$ cat src/rtl/im_fetch_ctrl.sv
// im_fetch_ctrl: owns the fetch PC, sequences a fixed-latency IM read and fills the IF/ID slot.
// Optional IF_ADDR_CHECK_EN flags misaligned or out-of-range fetches as AdEL in if_exc.
module im_fetch_ctrl #(
  parameter logic [31:0] RESET_PC    = 32'h0000_3000,
  parameter logic [31:0] HANDLER_PC  = 32'h0000_4180,
  parameter logic [31:0] TEXT_START  = 32'h0000_3000,
  parameter int unsigned IM_BYTES    = 16384,
  parameter int unsigned MEM_LATENCY = 1
) (
  input  logic        clk,
  input  logic        reset,
  input  logic        stall,
  input  logic        exc_req,
  input  logic        eret_req,
  input  logic [31:0] epc,
  input  logic        br_req,
  input  logic [31:0] br_target,
  output logic [31:0] im_addr,
  input  logic [31:0] im_code,
  output logic        if_valid,
  output logic [31:0] if_pc,
  output logic [31:0] if_instr,
  output logic        if_exc
);

  localparam logic [2:0] LAST_CNT = 3'(MEM_LATENCY - 1);

  if (MEM_LATENCY < 1 || MEM_LATENCY > 7 || IM_BYTES < 4 || TEXT_START[1:0] != 2'b00) begin : g_bad_cfg
    $error("im_fetch_ctrl: illegal parameter configuration");
  end

  logic [31:0] pc_q, pc_d;
  logic [2:0]  cnt_q, cnt_d;
  logic        if_valid_q, if_valid_d;
  logic [31:0] if_pc_q, if_pc_d;
  logic [31:0] if_instr_q, if_instr_d;
  logic        if_exc_q, if_exc_d;

  logic        redirect;
  logic [31:0] redirect_pc;
  logic        fetch_done;
  logic        capture;
  logic        fetch_fault;
  logic [31:0] fetch_word;

  always_comb begin
    redirect    = 1'b1;
    redirect_pc = HANDLER_PC;
    if (exc_req) begin
      redirect_pc = HANDLER_PC;
    end else if (eret_req) begin
      redirect_pc = epc;
    end else if (br_req) begin
      redirect_pc = br_target;
    end else begin
      redirect = 1'b0;
    end
  end

`ifdef IF_ADDR_CHECK_EN
  // 33-bit compare so a text segment ending at 4 GiB does not wrap.
  localparam logic [32:0] TEXT_END = {1'b0, TEXT_START} + 33'(IM_BYTES);

  always_comb begin
    fetch_fault = (pc_q[1:0] != 2'b00)
                || ({1'b0, pc_q} < {1'b0, TEXT_START})
                || ({1'b0, pc_q} >= TEXT_END);
    fetch_word  = fetch_fault ? 32'h0 : im_code;
  end
`else
  assign fetch_fault = 1'b0;
  assign fetch_word  = im_code;
`endif

  assign fetch_done = (cnt_q == LAST_CNT);
  assign capture    = fetch_done && (!if_valid_q || !stall);

  always_comb begin
    pc_d       = pc_q;
    cnt_d      = cnt_q;
    if_valid_d = if_valid_q;
    if_pc_d    = if_pc_q;
    if_instr_d = if_instr_q;
    if_exc_d   = if_exc_q;
    if (redirect) begin
      pc_d       = redirect_pc;
      cnt_d      = 3'd0;
      if_valid_d = 1'b0;
    end else if (capture) begin
      if_instr_d = fetch_word;
      if_pc_d    = pc_q;
      if_exc_d   = fetch_fault;
      if_valid_d = 1'b1;
      pc_d       = pc_q + 32'd4;
      cnt_d      = 3'd0;
    end else begin
      // A blocked completion leaves cnt and pc alone so im_code stays valid.
      if (!fetch_done) begin
        cnt_d = cnt_q + 3'd1;
      end
      if (if_valid_q && !stall) begin
        if_valid_d = 1'b0;
      end
    end
  end

  always_ff @(posedge clk) begin
    if (reset) begin
      pc_q       <= RESET_PC;
      cnt_q      <= 3'd0;
      if_valid_q <= 1'b0;
      if_pc_q    <= 32'h0;
      if_instr_q <= 32'h0;
      if_exc_q   <= 1'b0;
    end else begin
      pc_q       <= pc_d;
      cnt_q      <= cnt_d;
      if_valid_q <= if_valid_d;
      if_pc_q    <= if_pc_d;
      if_instr_q <= if_instr_d;
      if_exc_q   <= if_exc_d;
    end
  end

  assign im_addr  = pc_q;
  assign if_valid = if_valid_q;
  assign if_pc    = if_pc_q;
  assign if_instr = if_instr_q;
  assign if_exc   = if_exc_q;

endmodule

$ cat config.mk
export PLATFORM = ihp-sg13g2
export DESIGN_NAME = im_fetch_ctrl
export DESIGN_NICKNAME = d
export VERILOG_FILES = /design/src/rtl/im_fetch_ctrl.sv
export SDC_FILE = /design/constraint.sdc
export NUM_CORES = 1
export LEC_CHECK = 0
export BUFFER_PORTS_ARGS = -buffer_cell sg13g2_buf_4
export CORE_ASPECT_RATIO = 2
export CORE_UTILIZATION = 30
export DETAILED_ROUTE_END_ITERATION = 12
export HOLD_SLACK_MARGIN = 0.08
export PLACE_DENSITY = 0.49
export SYNTH_ARGS = -nofsm -noshare
export SYNTH_HDL_FRONTEND = slang
export SYNTH_SLANG_ARGS = --single-unit
export TNS_END_PERCENT = 5
$ cat constraint.sdc
create_clock -name clk -period 4.3 [get_ports clk]
set_clock_uncertainty 0.1 [all_clocks]
set_input_delay 0.43 -clock clk [delete_from_list [all_inputs] [get_ports clk]]
set_output_delay 0.43 -clock clk [all_outputs]
set_load 0.1 [all_outputs]
Yosys cells after proc, flatten, opt, wreduce, memory -nomap -nowiden
Cells that the tools add are included.

operators by class
  mux-type cells = 10
  reduce and logical (&&, ||, !) cells = 11
  $add $sub $neg = 2
  bitwise operators = 1

operator list
  operator                 number
  $mux W32                 5
  $add A32 B3 Y32 const B  1
  $mux W1                  5
  $reduce_bool A2 Y1       2
  $add A3 B1 Y3 const B    1
  $logic_not A3 Y1         1
  $reduce_or A3 Y1         1
  $logic_and A1 B1 Y1      2
  $logic_not A1 Y1         2
  $reduce_and A2 Y1        1
  $reduce_or A2 Y1         1
  $logic_or A1 B1 Y1       1
  $not A1 Y1               1

word-level totals
  bits in registers = 100
  output and inout bits = 98
  word-level logic and storage cells = 29
  input bits = 102

Depth between registers and ports, before layout
Gate-level depths: netlist of the first run.

  depth after elaboration = 5
  depth in mapped cells = 9
  mapped depth without buffers = 6

Worst setup path before layout of the first run
No wires, ideal clock.

  path type = register -> register
  start point = register pc_q[3] (netlist: im_addr[3])
  end point = register pc_q[22] (netlist: im_addr[22])
  data arrival time = 1.666 ns
  slack = 2.410 ns
  cell stages (with the launch flop) = 9
  period minus slack after synthesis = 1.890 ns
  required time = 4.076 ns
  library setup time = 0.124 ns
  cell sequence = dfrbpq_1 > buf_8 > and4_1 > buf_8 > nand4_1 > nor3_2 > nand4_1 > or4_1 > nand3_1

between the ends
  word-level cells in the longest chain between the ends = 3

RTL lines
  element                 line  RTL
  start, declared         32    logic [31:0] pc_q, pc_d;
  start signal, assigned  116   pc_q <= pc_d;
  $add A32 B3 Y32         94    pc_d = pc_q + 32'd4;
  $mux W32                89    end else if (capture) begin
  $mux W32                85    if (redirect) begin

No other way between the ends. The select of a mux whose other input is x is not followed.
A chain may end at the register's enable or synchronous reset.

Worst setup path in the final report of the first run
  start point = register cnt_q[2]
  end point = register if_pc_q[20] (netlist: if_pc[20])

between the ends
  word-level cells in the longest chain between the ends = 3

RTL lines
  element                             line  RTL
  start, declared                     33    logic [2:0] cnt_q, cnt_d;
  start signal, assigned              117   cnt_q <= cnt_d;
  $logic_not A3 Y1                    75    assign fetch_done = (cnt_q == LAST_CNT);
  $logic_and A1 B1 Y1                 76    assign capture = fetch_done && (!if_valid_q || !stall);
  $reduce_and A2 Y1 (no source line)  --
  end signal, assigned                119   if_pc_q <= if_pc_d;
  end, declared                       35    logic [31:0] if_pc_q, if_pc_d;

No other way between the ends.

==> results.txt, run 1 <==
After Yosys synthesis, and, or, nand and nor cells account for 23.2% of the synthesized area. The logs give 5212 for the total number of vias and 100 for the clock sink count. The tools report the number of endpoints with negative hold slack in the final report as 0. Averaged over all synthesized cells, the footprint is 15.4 um^2. Timing would allow up to 425 MHz. Sequential share of the synthesized area: 51.5%. The checks that failed: max-fanout violations.

The tools report the first-pass iteration count of the detailed router as 4. Setup repair after global routing left no endpoint under its margin. Setup violations remaining at the end of the flow were counted as 0. The net count of the finished layout is 1036. The clock tree root driver cell is buf_8. Row generation in the floorplan step produced 66 rows.

The run gives 0 as the quantity of gates resized following cts. In this run, placement finished with an instance count of 915. The logs give 0 for the count of nets left with antenna violations after detail routing and 46200 um^2 for the area of the die. Cells with a size suffix above 1 make up 23.4% of the layout. The run gives 5523 as the number of global-route vias before repair. The number of port buffers is 198, and the time the worst path needs with I/O delays and setup is 2350 ps. Counting cells, the worst reg-to-reg path comes to 8.

The die is 287 um tall. The power per cell area was 176 nW/um^2. After legalization and detailed placement, the total HPWL measured 22.7 mm. The predominant post-synthesis flop cell is dfrbpq_1.

VDD sags by at most 5.58 mV. The max-slew violation total from the final report came out at 0. TritonCTS created 17 clock buffers. Along the worst hold path, the cell count comes to 3. The overall global routing resource usage is 8.00%. After the first detailed-routing iteration, the DRC count stood at 236. The clock passes through at most 2 buffers. The number of max-fanout violations in the final report was 1; the initial cell density of the core was 30.5%.

The flow ran to the end, but the final reports show violations. The number of fill cells was 1938; the placeable core region was 31300 um^2. In the finished design, the share of the clock period the worst path needs comes to 54.7%. The first global-routing pass estimated 40.7 mm of wire. By count the netlist is led by nand2_1, dfrbpq_1, a21oi_1. After synthesis the netlist holds a flip-flop and latch count of 100.

The share of synthesized area spent on multiplexers is 0.191%, and the final routed wire length divided by cell count is 28.6 um. The H-tree was split into 4 levels. Width of the die: 161 um. TritonCTS built the clock tree. Sorting the synthesized cells by area gives the leading types as dfrbpq_1, nand2_1, a21oi_1, o21ai_1, a22oi_1. In the global route stage, Metal2 resource usage came out at 20.1%.

For the global placer's final weighted congestion, the log shows 0.562. The worst hold path belongs to the class input port to flop. Clock-pin slew was measured on the worst setup and hold paths at 30 ps. In the global route stage, Metal3 resource usage came out at 12.8%.

The number of antenna diodes in the final layout is 0. Relative to the synthesized area, the layout overhead comes to 45.1%. The insertion delay to the later sink of the worst-skew pair was 300 ps. After synthesis, the largest area contributor takes up 51.5% of total cell area. In the final timing run, aggregate negative setup slack is 0 ps.

Entering global routing, the biggest net connects 17 pins. The xor/xnor share of the synthesized area was 1.37%. The maximum fanout along the worst path is 8. After synthesis the cells add up to 9520 um^2. The arrival time of data at the critical path endpoint is 2420 ps. Power comes to 2.44 mW.

The worst pin sits at a relative slew slack of 79.6%. For this run, design rule violations remaining after detail routing come to 0. The fraction of the mapped netlist area in compound gates came out at 17.4%.

Global routing finished with a remaining overflow of 0. The total I/O pin count was 200; the cell leakage power was 1170 nW. For the count of different cell masters after synthesis, the log shows 34.

Cts-stage hold buffer count: 0. The tool flagged a number of max-cap violations equal to 0. Metal2 is the most crowded layer. After detailed routing, the number of vias per cell comes to 5.52. Library cell with the highest instance count after synthesis: nand2_1. The category of the most critical setup path is flop to flop.

Cell type contributing the most total cell area after synthesis: dfrbpq_1. After the flow finishes, the layout carries non-filler instances totaling 944. Global routing consumed, on the Metal4 layer, 0% of the routing resources. For this run, the share of the core covered by cells in the final layout is 44.2%. Counting every instance in the synthesized netlist gives 619.

The worst setup path is captured at a flop. The combinational family with the most area after synthesis is simple AND/OR/NAND/NOR gates. The run gives 0 as the number of antenna violations at the first check in global routing. The total of warnings raised by yosys is 1, and the routed wire length is 27.0 mm. The required time of the critical path came out at 4370 ps. The worst setup path is launched from a flop. Total setup buffers inserted after CTS: 0.

For this floorplan the total number of well-tap instances is 0. At the pin with the least slew margin, the transition time is 511 ps.
[stage by stage]
step	hold slack [ps]	setup slack, ps	area, um^2
2_1_floorplan	176	2410	10200
3_3_place_gp	187	2020	13000
3_5_place_dp	195	1930	13000
5_1_grt	166	1730	13800
6_report	196	1950	13800
4_1_cts	169	1900	13800
[power by group]
group	total [mW]	switching [mW]	internal [mW]
clock network	0.861	0.294	0.565
registers	1.31	0.0186	1.29
logic	0.267	0.169	0.0976
[per-layer routing]
layer	wire [um]	part of all wire, %	vias to the layer above
Metal1	-	-	2733
Metal2	14100	52	2372
Metal3	12400	46	105
Metal4	532	2.0	2
Metal5	13	0.048	-
[cells in the final DEF (no fill, tap or decap)]
master    Yosys  layout
a21o_1        8       8
a21oi_1      98      98
a221oi_1      4       4
a22oi_1      27      27
and2_1        5       5
and4_1        3       3
and4_2        1       1
buf_1        32      54
buf_16        0      16
buf_4         2     198
buf_8         4       1
dfrbpq_1    100     100
inv_1        14      26
mux2_1        1       1
nand2_1     147     147
nand2b_1     16      16
nand3_1      12      12
nand3b_1      1       1
nand4_1      13      13
nor2_1       28      28
nor2b_1       6       6
nor3_1       13      13
nor3_2        2       2
nor4_1        3       3
nor4_2        2       2
o21ai_1      35      35
or2_1        10      10
or3_1         2       2
or3_2         1       1
or4_1         1       1
tiehi         1     100
tielo         1       1
xnor2_1       3       3
xor2_1        6       6
[worst max-delay path: stages, from the launching register on]
cell      delay [ps]
dfrbpq_1         200
nor3_1           300
nand2_1          350
nor2_1           500
buf_1            250
buf_1            180
buf_1            190
nand2_1           80
a21oi_1           80
[registers in the layout, indices dropped and copies added, names as in the netlist]
| signal | cells |
|---|---|
| cnt_q | 3 |
| if_valid | 1 |
| if_pc | 32 |
| if_instr | 32 |
| im_addr | 32 |
[path summary, 6_finish.rpt]
path                          startpoint  slack, ps                   endpoint
hold / removal               im_code[26]        200  if_instr[26]$_SDFFE_PP0P_
hold reg to reg   if_pc[17]$_SDFFE_PP0P_        200     if_pc[17]$_SDFFE_PP0P_
setup / recovery   cnt_q[2]$_SDFFE_PP0N_       1950     if_pc[20]$_SDFFE_PP0P_
setup reg to reg   cnt_q[2]$_SDFFE_PP0N_       1950     if_pc[20]$_SDFFE_PP0P_
[layout make-up]
cell class                      count  area, um^2  area share [%]
Multi-Input combinational cell    448        4020            29.1
Sequential cell                   100        4900            35.5
Clock inverter                     12        65.3           0.473
Inverter                           14        76.2           0.552
Tie cell                          101         733            5.31
Timing Repair Buffer              252        3270            23.7
Clock buffer                       17         749            5.43
[kinds of logic after synthesis]
kind of cell / Yosys count
AO/OA/AOI/OAI: 172
multiplexers: 1
XOR/XNOR: 9
AND/OR/NAND/NOR: 266
other: 2
buffers and inverters: 69
flip-flops: 100
Power figures use the tool's default switching activity.
==> run 2: changes to the inputs <==
--- a/config.mk
+++ b/config.mk
@@ -10,7 +10,7 @@
 export CORE_UTILIZATION = 30
 export DETAILED_ROUTE_END_ITERATION = 12
 export HOLD_SLACK_MARGIN = 0.08
-export PLACE_DENSITY = 0.49
+export PLACE_DENSITY = 0.51
 export SYNTH_ARGS = -nofsm -noshare
 export SYNTH_HDL_FRONTEND = slang
 export SYNTH_SLANG_ARGS = --single-unit
==> constraint.sdc (replaced) <==
create_clock -name clk -period 1.9 [get_ports clk]
set_clock_uncertainty 0.1 [all_clocks]
set_input_delay 0.19 -clock clk [delete_from_list [all_inputs] [get_ports clk]]
set_output_delay 0.19 -clock clk [all_outputs]
set_load 0.1 [all_outputs]
==> run 2 against run 1 <==
Compared with the run above:
- the flow still finishes with violations (max-fanout violations)
- utilization rose by 3.8 points
- global-route usage grew 0.23 points
- sequential power up 130%
- critical path depth up 1
- worst hold slack lost 110 ps
- total power increased by 130%
- combinational power grew to 2.6 times the previous value
- clock-buffer cell count did not move
- flip-flop and latch count unchanged
- register-to-register slack lost 1700 ps
==> results.txt, run 2 (synthesis gave the netlist of run 1 again) <==
The final routed wire length divided by cell count was 27.3 um (-4.7%); the wire length on Metal4 was 697 um (+31%). The logs give 1026 (+8.7%) for the final standard cell count with taps included and fillers excluded and 21.0% (+0.95 points) for the Metal2 demand-to-capacity share in global routing. The clock tree root driver cell is buf_8. For the number of antenna violations at the first check in global routing, the log shows 0 (unchanged).

The tools report the arrival time of data at the critical path endpoint as 1770 ps (-650 ps). The Metal3 routing resource usage after global routing came out at 12.5% (-0.23 points). Leaving out fill and tap cells, the most frequent cells in the layout are buf_4, nand2_1, dfrbpq_1, tiehi, a21oi_1. The detailed placer's ending HPWL is 23.0 mm (+1.1%), and the buffer levels on the longest clock path is 2 (unchanged).

Compared with the post-synthesis result, the final layout area differs by 57.4%. The row count came out at 66 (unchanged). The maximum fanout along the worst path works out to 8 (unchanged).

The class of the tightest hold or removal check was input port to flop. For the number of buffers created by CTS, the log shows 17 (unchanged). The first-pass GRT wire length was 42.1 mm (+3.4%); the insertion delay to the later sink of the worst-skew pair was 310 ps (about the same). The checks that failed: max-fanout violations.

The tools report the wire length on Metal2 as 14.8 mm (+5.1%). Setup repair after global routing left no endpoint under its margin. The internal power is 4.49 mW (+130%). The tools report the required time of the critical path as 1970 ps (-2400 ps). The leading cell type in the layout, fill and taps excluded is buf_4. Count of max-cap constraint violations: 0 (unchanged). The total I/O pin count was 200 (unchanged).

Combinational fraction of design power: 12.5% (+1.5 points). The run gives 85.8% (+6.1 points) as the headroom to the max-slew limit. The achievable clock frequency was 588 MHz. The number of nets at the end of the flow is 1118 (+7.9%). The logs give 0.582 (+3.6%) for the global placer's final weighted congestion and 30.5% (unchanged) for the initial cell density of the core.

The overall global routing resource usage is 8.23% (+0.23 points), and the worst reg2reg path depth is 6 (-2). The clock-pin slew on the worst setup and hold paths came out at 30 ps (about the same). The CTS H-tree depth came out at 4 (unchanged). The logs give 52.7% (-1.0 points) for the part of the power in registers and 4 (unchanged) for the first-pass iteration count of the detailed router. The switching fraction of total power was 19.7% (-0.061 points); the net switching power was 1.11 mW (+130%).

The fraction of layout instances using a drive strength above 1 is 21.8% (-1.6 points). The tools report the origin of the critical flop-to-flop path as im_addr[11]$_SDFFE_PP0P_. The max-slew violation total from the final report was 0 (unchanged). Hold path depth: 4 (+1).

The critical path is of the input port to flop type. The clock power share was 34.7% (-0.7 points). The Metal3 wire length came out at 12.5 mm (+0.75%). The run gives 0 (unchanged) as the number of endpoints with negative hold slack in the final report. For the placeable core region, the log shows 31300 um^2 (unchanged).

TritonCTS built the clock tree. Setup slack of the most critical reg-to-reg path: 240 ps (-1710 ps). The logs give 0 (unchanged) for the final count of negative-setup-slack endpoints and 0 (unchanged) for the antenna diode instance count. The maximum number of pins on one net before global-route repair came out at 17 (unchanged). The run finished, with violations left.

For the quantity of gates resized following cts, the log shows 0 (unchanged). The tools report the number of remaining DRC errors as 0 (unchanged). STA classifies the critical path endpoint as a flop. The count of nets left with antenna violations after detail routing is 0 (unchanged). The count of routing violations after the opening detailed-route iteration was 223 (-5.5%). The tools report the start point of the worst min-delay path as br_target[19]. The number of global-route vias before repair is 5721 (+3.6%), and the Metal4 track demand over resource is 0.403% (+0.40 points). The worst path in the final design needs a cycle of 1700 ps, including I/O delays and setup. The power per cell area was 374 nW/um^2 (+110%); the worst IR drop on VDD was 21.1 mV (+280%). The layer carrying the most global-route usage was Metal2. The final clock period utilization by the worst path was 89.4%; the y dimension of the die was 287 um (unchanged). For hold timing, the worst endpoint is im_addr[19]$_SDFFE_PP0P_. The number of port buffers was 198 (unchanged); the total power of the final layout was 5.60 mW (+130%). The clock sink count came out at 100 (unchanged). The tools report the number of max-fanout violations in the final report as 1 (unchanged). The area of the die is 46200 um^2 (unchanged). The post-detailed-route via-to-cell ratio is 5.33 (-3.4%). STA classifies the critical path startpoint as an input port. The number of fill cells is 1873 (-3.4%). The logs give 0 ps (unchanged) for the setup TNS and 28.0 mm (+3.5%) for the routed wire length. For the final hold slack, the log shows 82.2 ps (-114 ps).

The actual slew at the worst max-slew pin is 357 ps (-154 ps), and the cell leakage power is 1120 nW (-4.6%). The logs give 0 (unchanged) for the number of well taps and 5470 (+5.0%) for the total number of vias. The tools report the cell count after placement as 937 (+2.4%).

The tools report the reg-to-reg critical path endpoint as im_addr[22]$_SDFFE_PP0P_. The width of the die was 161 um (unchanged); the remaining global-route overflow was 0 (unchanged).
run 2: cell count changes in the layout (fill, tap and decap cells not counted):
cell           previous run  this run
buf_1                    54        73
dlygate4sd3_1             0        60
buf_2                     0         1
buf_8                     1         3
run 2: through the flow:
step / setup WS (ps) / utilization, % / instance area [um^2]
2_1_floorplan: 9.87 / - / 10200
3_3_place_gp: 260 / 42.2 / 13200
3_5_place_dp: 264 / 42.2 / 13200
4_1_cts: 227 / 47.9 / 15000
5_1_grt: 60.1 / 47.9 / 15000
6_report: 200 / 47.9 / 15000
run 2: power by group through the flow:
stage / Sequential [mW] / Combinational [mW] / Clock (mW)
5_1_grt: 2.96 / 0.749 / 2.08
6_report: 2.95 / 0.701 / 1.95
3_5_place_dp: 2.98 / 0.620 / 0
3_3_place_gp: 2.98 / 0.617 / 0
4_1_cts: 2.95 / 0.703 / 1.99
2_1_floorplan: 3.16 / 0.181 / 0
run 2: critical path, stage by stage:
cell,delay (ps)
dlygate4sd3_1,350
buf_4,110
nor2b_1,130
buf_1,190
buf_1,190
a22oi_1,80
dlygate4sd3_1,390
nand2b_1,90
o21ai_1,50
run 2: area by class of cell:
cell class              instances  area (um^2)  area share (%)
clock buffers                  17          749            5.00
clock inverters                12         65.3           0.436
multi-input cells             448         4020            26.8
tie cells                     101          733            4.89
repair buffers                334         4440            29.6
inverters                      14         76.2           0.509
flip-flops and latches        100         4900            32.7
run 2: how the worst max path moves through the flow:
stage / endpoint / start / cells past startpoint / slack [ps]
after floorplan: im_addr[22]$_SDFFE_PP0P_ / im_addr[3]$_SDFFE_PP0P_ / 8 / 10
after global placement: im_addr[21]$_SDFFE_PP0P_ / im_addr[7]$_SDFFE_PP0P_ / 7 / 260
after detailed placement: im_addr[21]$_SDFFE_PP0P_ / im_addr[7]$_SDFFE_PP0P_ / 7 / 260
after CTS: im_addr[2]$_SDFFE_PP0P_ / br_req / 7 / 230
after global routing: if_instr[11]$_SDFFE_PP0P_ / cnt_q[0]$_SDFFE_PP0N_ / 7 / 60
final: im_addr[25]$_SDFFE_PP0P_ / br_req / 9 / 200
run 2: metal layers:
metal	up-vias	part of all wire [%]
Metal1	2907	-
Metal2	2483	53
Metal3	80	45
Metal4	0	2.5
Metal5	-	0
run 2: timing repair:
action,4_1_cts,5_1_grt
hold endpoints to repair,48,0
setup buffers,0,0
hold buffers,60,0
==> run 3: changes to the inputs <==
--- a/config.mk
+++ b/config.mk
@@ -10,7 +10,7 @@
 export CORE_UTILIZATION = 30
 export DETAILED_ROUTE_END_ITERATION = 12
 export HOLD_SLACK_MARGIN = 0.08
-export PLACE_DENSITY = 0.51
+export PLACE_DENSITY = 0.49
 export SYNTH_ARGS = -nofsm -noshare
 export SYNTH_HDL_FRONTEND = slang
 export SYNTH_SLANG_ARGS = --single-unit
==> constraint.sdc (replaced) <==
create_clock -name clk -period 1.83 [get_ports clk]
set_clock_uncertainty 0.1 [all_clocks]
set_input_delay 0.183 -clock clk [delete_from_list [all_inputs] [get_ports clk]]
set_output_delay 0.183 -clock clk [all_outputs]
set_load 0.1 [all_outputs]
==> run 3 against run 2 <==
Compared with the run above:
- via count increased by 2.2%
- final cell count is 1.9% higher
- worst hold slack gained 16 ps
- die area stayed put
- non-clock buffer count up 17
- register-to-register slack lost 60 ps
- sequential power is 4% higher
- the flow still finishes with violations (max-fanout violations)
- critical path depth up 1
- worst setup slack got worse by 57 ps
- wire length rose by 2.1%
- clock power rose by 6%
==> results.txt, run 3 (synthesis gave the netlist of run 1 again) <==
The run finished, with violations left. The final reports fail on max-fanout violations. The maximum fanout along the worst path came out at 8 (unchanged). The width of the die works out to 161 um (unchanged). Kind of launch point of the worst setup path: an input port.

The antenna diode instance count was 0 (unchanged). Leaving out fill and tap cells, the most frequent cells in the layout are buf_4, nand2_1, tiehi. The critical path goes through buf_4, buf_1, buf_1, buf_1, buf_1, a21oi_1, a21oi_1, dlygate4sd3_1, nor2b_1, dlygate4sd3_1. The tools report the arrival time of data at the critical path endpoint as 1770 ps (about the same).

The startpoint identified for the worst register-to-register timing path is im_addr[11]$_SDFFE_PP0P_. The tools report the maximum number of pins on one net before global-route repair as 17 (unchanged). The routed wire length was 28.5 mm (+2.1%). The insertion delay to the later sink of the worst-skew pair was 300 ps (about the same); the cell count after placement was 941 (+0.43%). The initial cell density of the core is 30.5% (unchanged), and the placeable core region is 31300 um^2 (unchanged). The first-pass iteration count of the detailed router is 4 (unchanged). The leading cell type in the layout, fill and taps excluded was buf_4.

The run gives 0 (unchanged) as the count of max-cap constraint violations. The wire length on Metal2 came out at 15.0 mm (+1.8%). The first-pass GRT wire length is 42.5 mm (+0.96%).

The tools report the achievable clock frequency as 593 MHz. Count of routing violations after the opening detailed-route iteration: 225 (+0.90%). The fraction of layout instances using a drive strength above 1 is 23.0% (+1.2 points).

For the total power of the final layout, the log shows 5.88 mW (+5.0%). The headroom to the max-slew limit came out at 87.7% (+2.0 points). The most numerous cell on the critical path is buf_1. The combined flip-flop and latch cell area was 4910 um^2 (+0.19%). The logs give 12.0 mV (-43%) for the worst IR drop on VDD and 66 (unchanged) for the row count. The CTS H-tree depth came out at 4 (unchanged). The logs give 0 (unchanged) for the number of well taps and 1135 (+1.5%) for the number of nets at the end of the flow. The wire length on Metal4 came out at 693 um (-0.57%). For the count of nets left with antenna violations after detail routing, the log shows 0 (unchanged). Setup repair after global routing left no endpoint under its margin. The logs give 100 (unchanged) for the clock sink count and 0 (unchanged) for the max-slew violation total from the final report. The global placer's final weighted congestion came out at 0.560 (-3.9%). In this run the most critical hold path is launched from eret_req.

Post-detailed-route via-to-cell ratio: 5.34 (+0.22%). The class of the tightest hold or removal check was input port to flop. The final clock period utilization by the worst path came out at 92.1%. The area of the die was 46200 um^2 (unchanged).

Cell type of the slowest stage on the worst timing path: dlygate4sd3_1. TritonCTS built the clock tree. The clock-pin slew on the worst setup and hold paths came out at 30 ps (about the same). After layout, the minimum clock period comes to 1690 ps.

The tools report the footprint of the multi-input gates as 4020 um^2 (unchanged). Delay contributed by the slowest stage of the critical path: 380 ps (about the same). The overall global routing resource usage was 8.39% (+0.17 points). The number of buffers created by CTS was 17 (unchanged); the power per cell area was 384 nW/um^2 (+2.8%).

The run gives 12.8 mm (+2.6%) as the Metal3 wire length. The launching instance or port of the critical path was eret_req. The number of remaining DRC errors is 0 (unchanged).

The worst setup path is of the input port to flop kind. The final count of negative-setup-slack endpoints came out at 0 (unchanged). In this run the clock root is driven by a buf_8. The cell leakage power was 1110 nW (-1.3%); the remaining global-route overflow was 0 (unchanged). Final standard cell count with taps included and fillers excluded: 1046 (+1.9%). The final routed wire length divided by cell count was 27.3 um (+0.11%). The number of endpoints with negative hold slack in the final report was 0 (unchanged); the area growth from synthesis to final layout was 60.8%. The number of fill cells was 1867 (-0.32%); the detailed placer's ending HPWL was 23.4 mm (+2.1%). The y dimension of the die works out to 287 um (unchanged). The number of port buffers was 198 (unchanged). STA classifies the critical path endpoint as a flop.

The actual slew at the worst max-slew pin is 308 ps (-49.3 ps). The quantity of gates resized following cts is 0 (unchanged), and the number of max-fanout violations in the final report is 1 (unchanged). For the number of global-route vias before repair, the log shows 5782 (+1.1%). The total I/O pin count is 200 (unchanged). The number of antenna violations at the first check in global routing came out at 0 (unchanged).

The setup TNS is 0 ps (unchanged). The total number of vias was 5589 (+2.2%); the required time of the critical path was 1920 ps (-50 ps). For the buffer levels on the longest clock path, the log shows 2 (unchanged).
run 3: cell count changes in the layout (fill, tap and decap cells not counted):
cell,change
dlygate4sd3_1,+13
dfrbpq_1,-5
buf_2,+9
buf_8,+1
buf_4,+2
dfrbpq_2,+5
buf_1,-5
run 3: cell type report:
cell class / instances / share of cell area [%]
inverter: 14 / 0.498
timing repair buffer: 351 / 30.9
clock buffer: 20 / 5.04
multi-input combinational: 448 / 26.3
tie: 101 / 4.79
clock inverter: 12 / 0.427
sequential: 100 / 32.1
run 3: timing repair:
item,CTS,global route
hold endpoints to repair,53,4
hold buffers,68,5
setup buffers,0,0
run 3: path summary, 6_finish.rpt:
kind	to	slack (ps)	cells after the start
min reg2reg	if_pc[2]$_SDFFE_PP0P_	200	2
max	im_addr[1]$_SDFFE_PP0P_	140	10
min	im_addr[17]$_SDFFE_PP0P_	100	4
max reg2reg	im_addr[31]$_SDFFE_PP0P_	180	6
run 3: metal layers:
layer / part of all wire [%] / track usage [%]
Metal2: 53 / 21.5
Metal4: 2.4 / 0.138
Metal5: 0 / 0
Metal3: 45 / 12.9
run 3: worst max-delay path: cells and delay by family:
family                 cells  cell delay [ps]
AO/OA/AOI/OAI              2              120
AND/OR/NAND/NOR            1               30
buffers and inverters      7             1440
run 3: metrics by stage:
stage	hold WS [ps]	setup slack (ps)	area, um^2	util, %
after floorplan	176	1.23	10200	-
after global placement	187	206	13300	42.5
after detailed placement	194	197	13300	42.5
after CTS	82.5	193	15200	48.7
after global routing	87.5	69.3	15300	49.0
final	97.8	144	15300	49.0
run 3: power breakdown:
| group | internal (mW) | switching, mW | total (mW) |
|---|---|---|---|
| clock | 1.35 | 0.706 | 2.06 |
| sequential | 3.03 | 0.0360 | 3.07 |
| combinational | 0.330 | 0.428 | 0.759 |
| total | 4.71 | 1.17 | 5.88 |
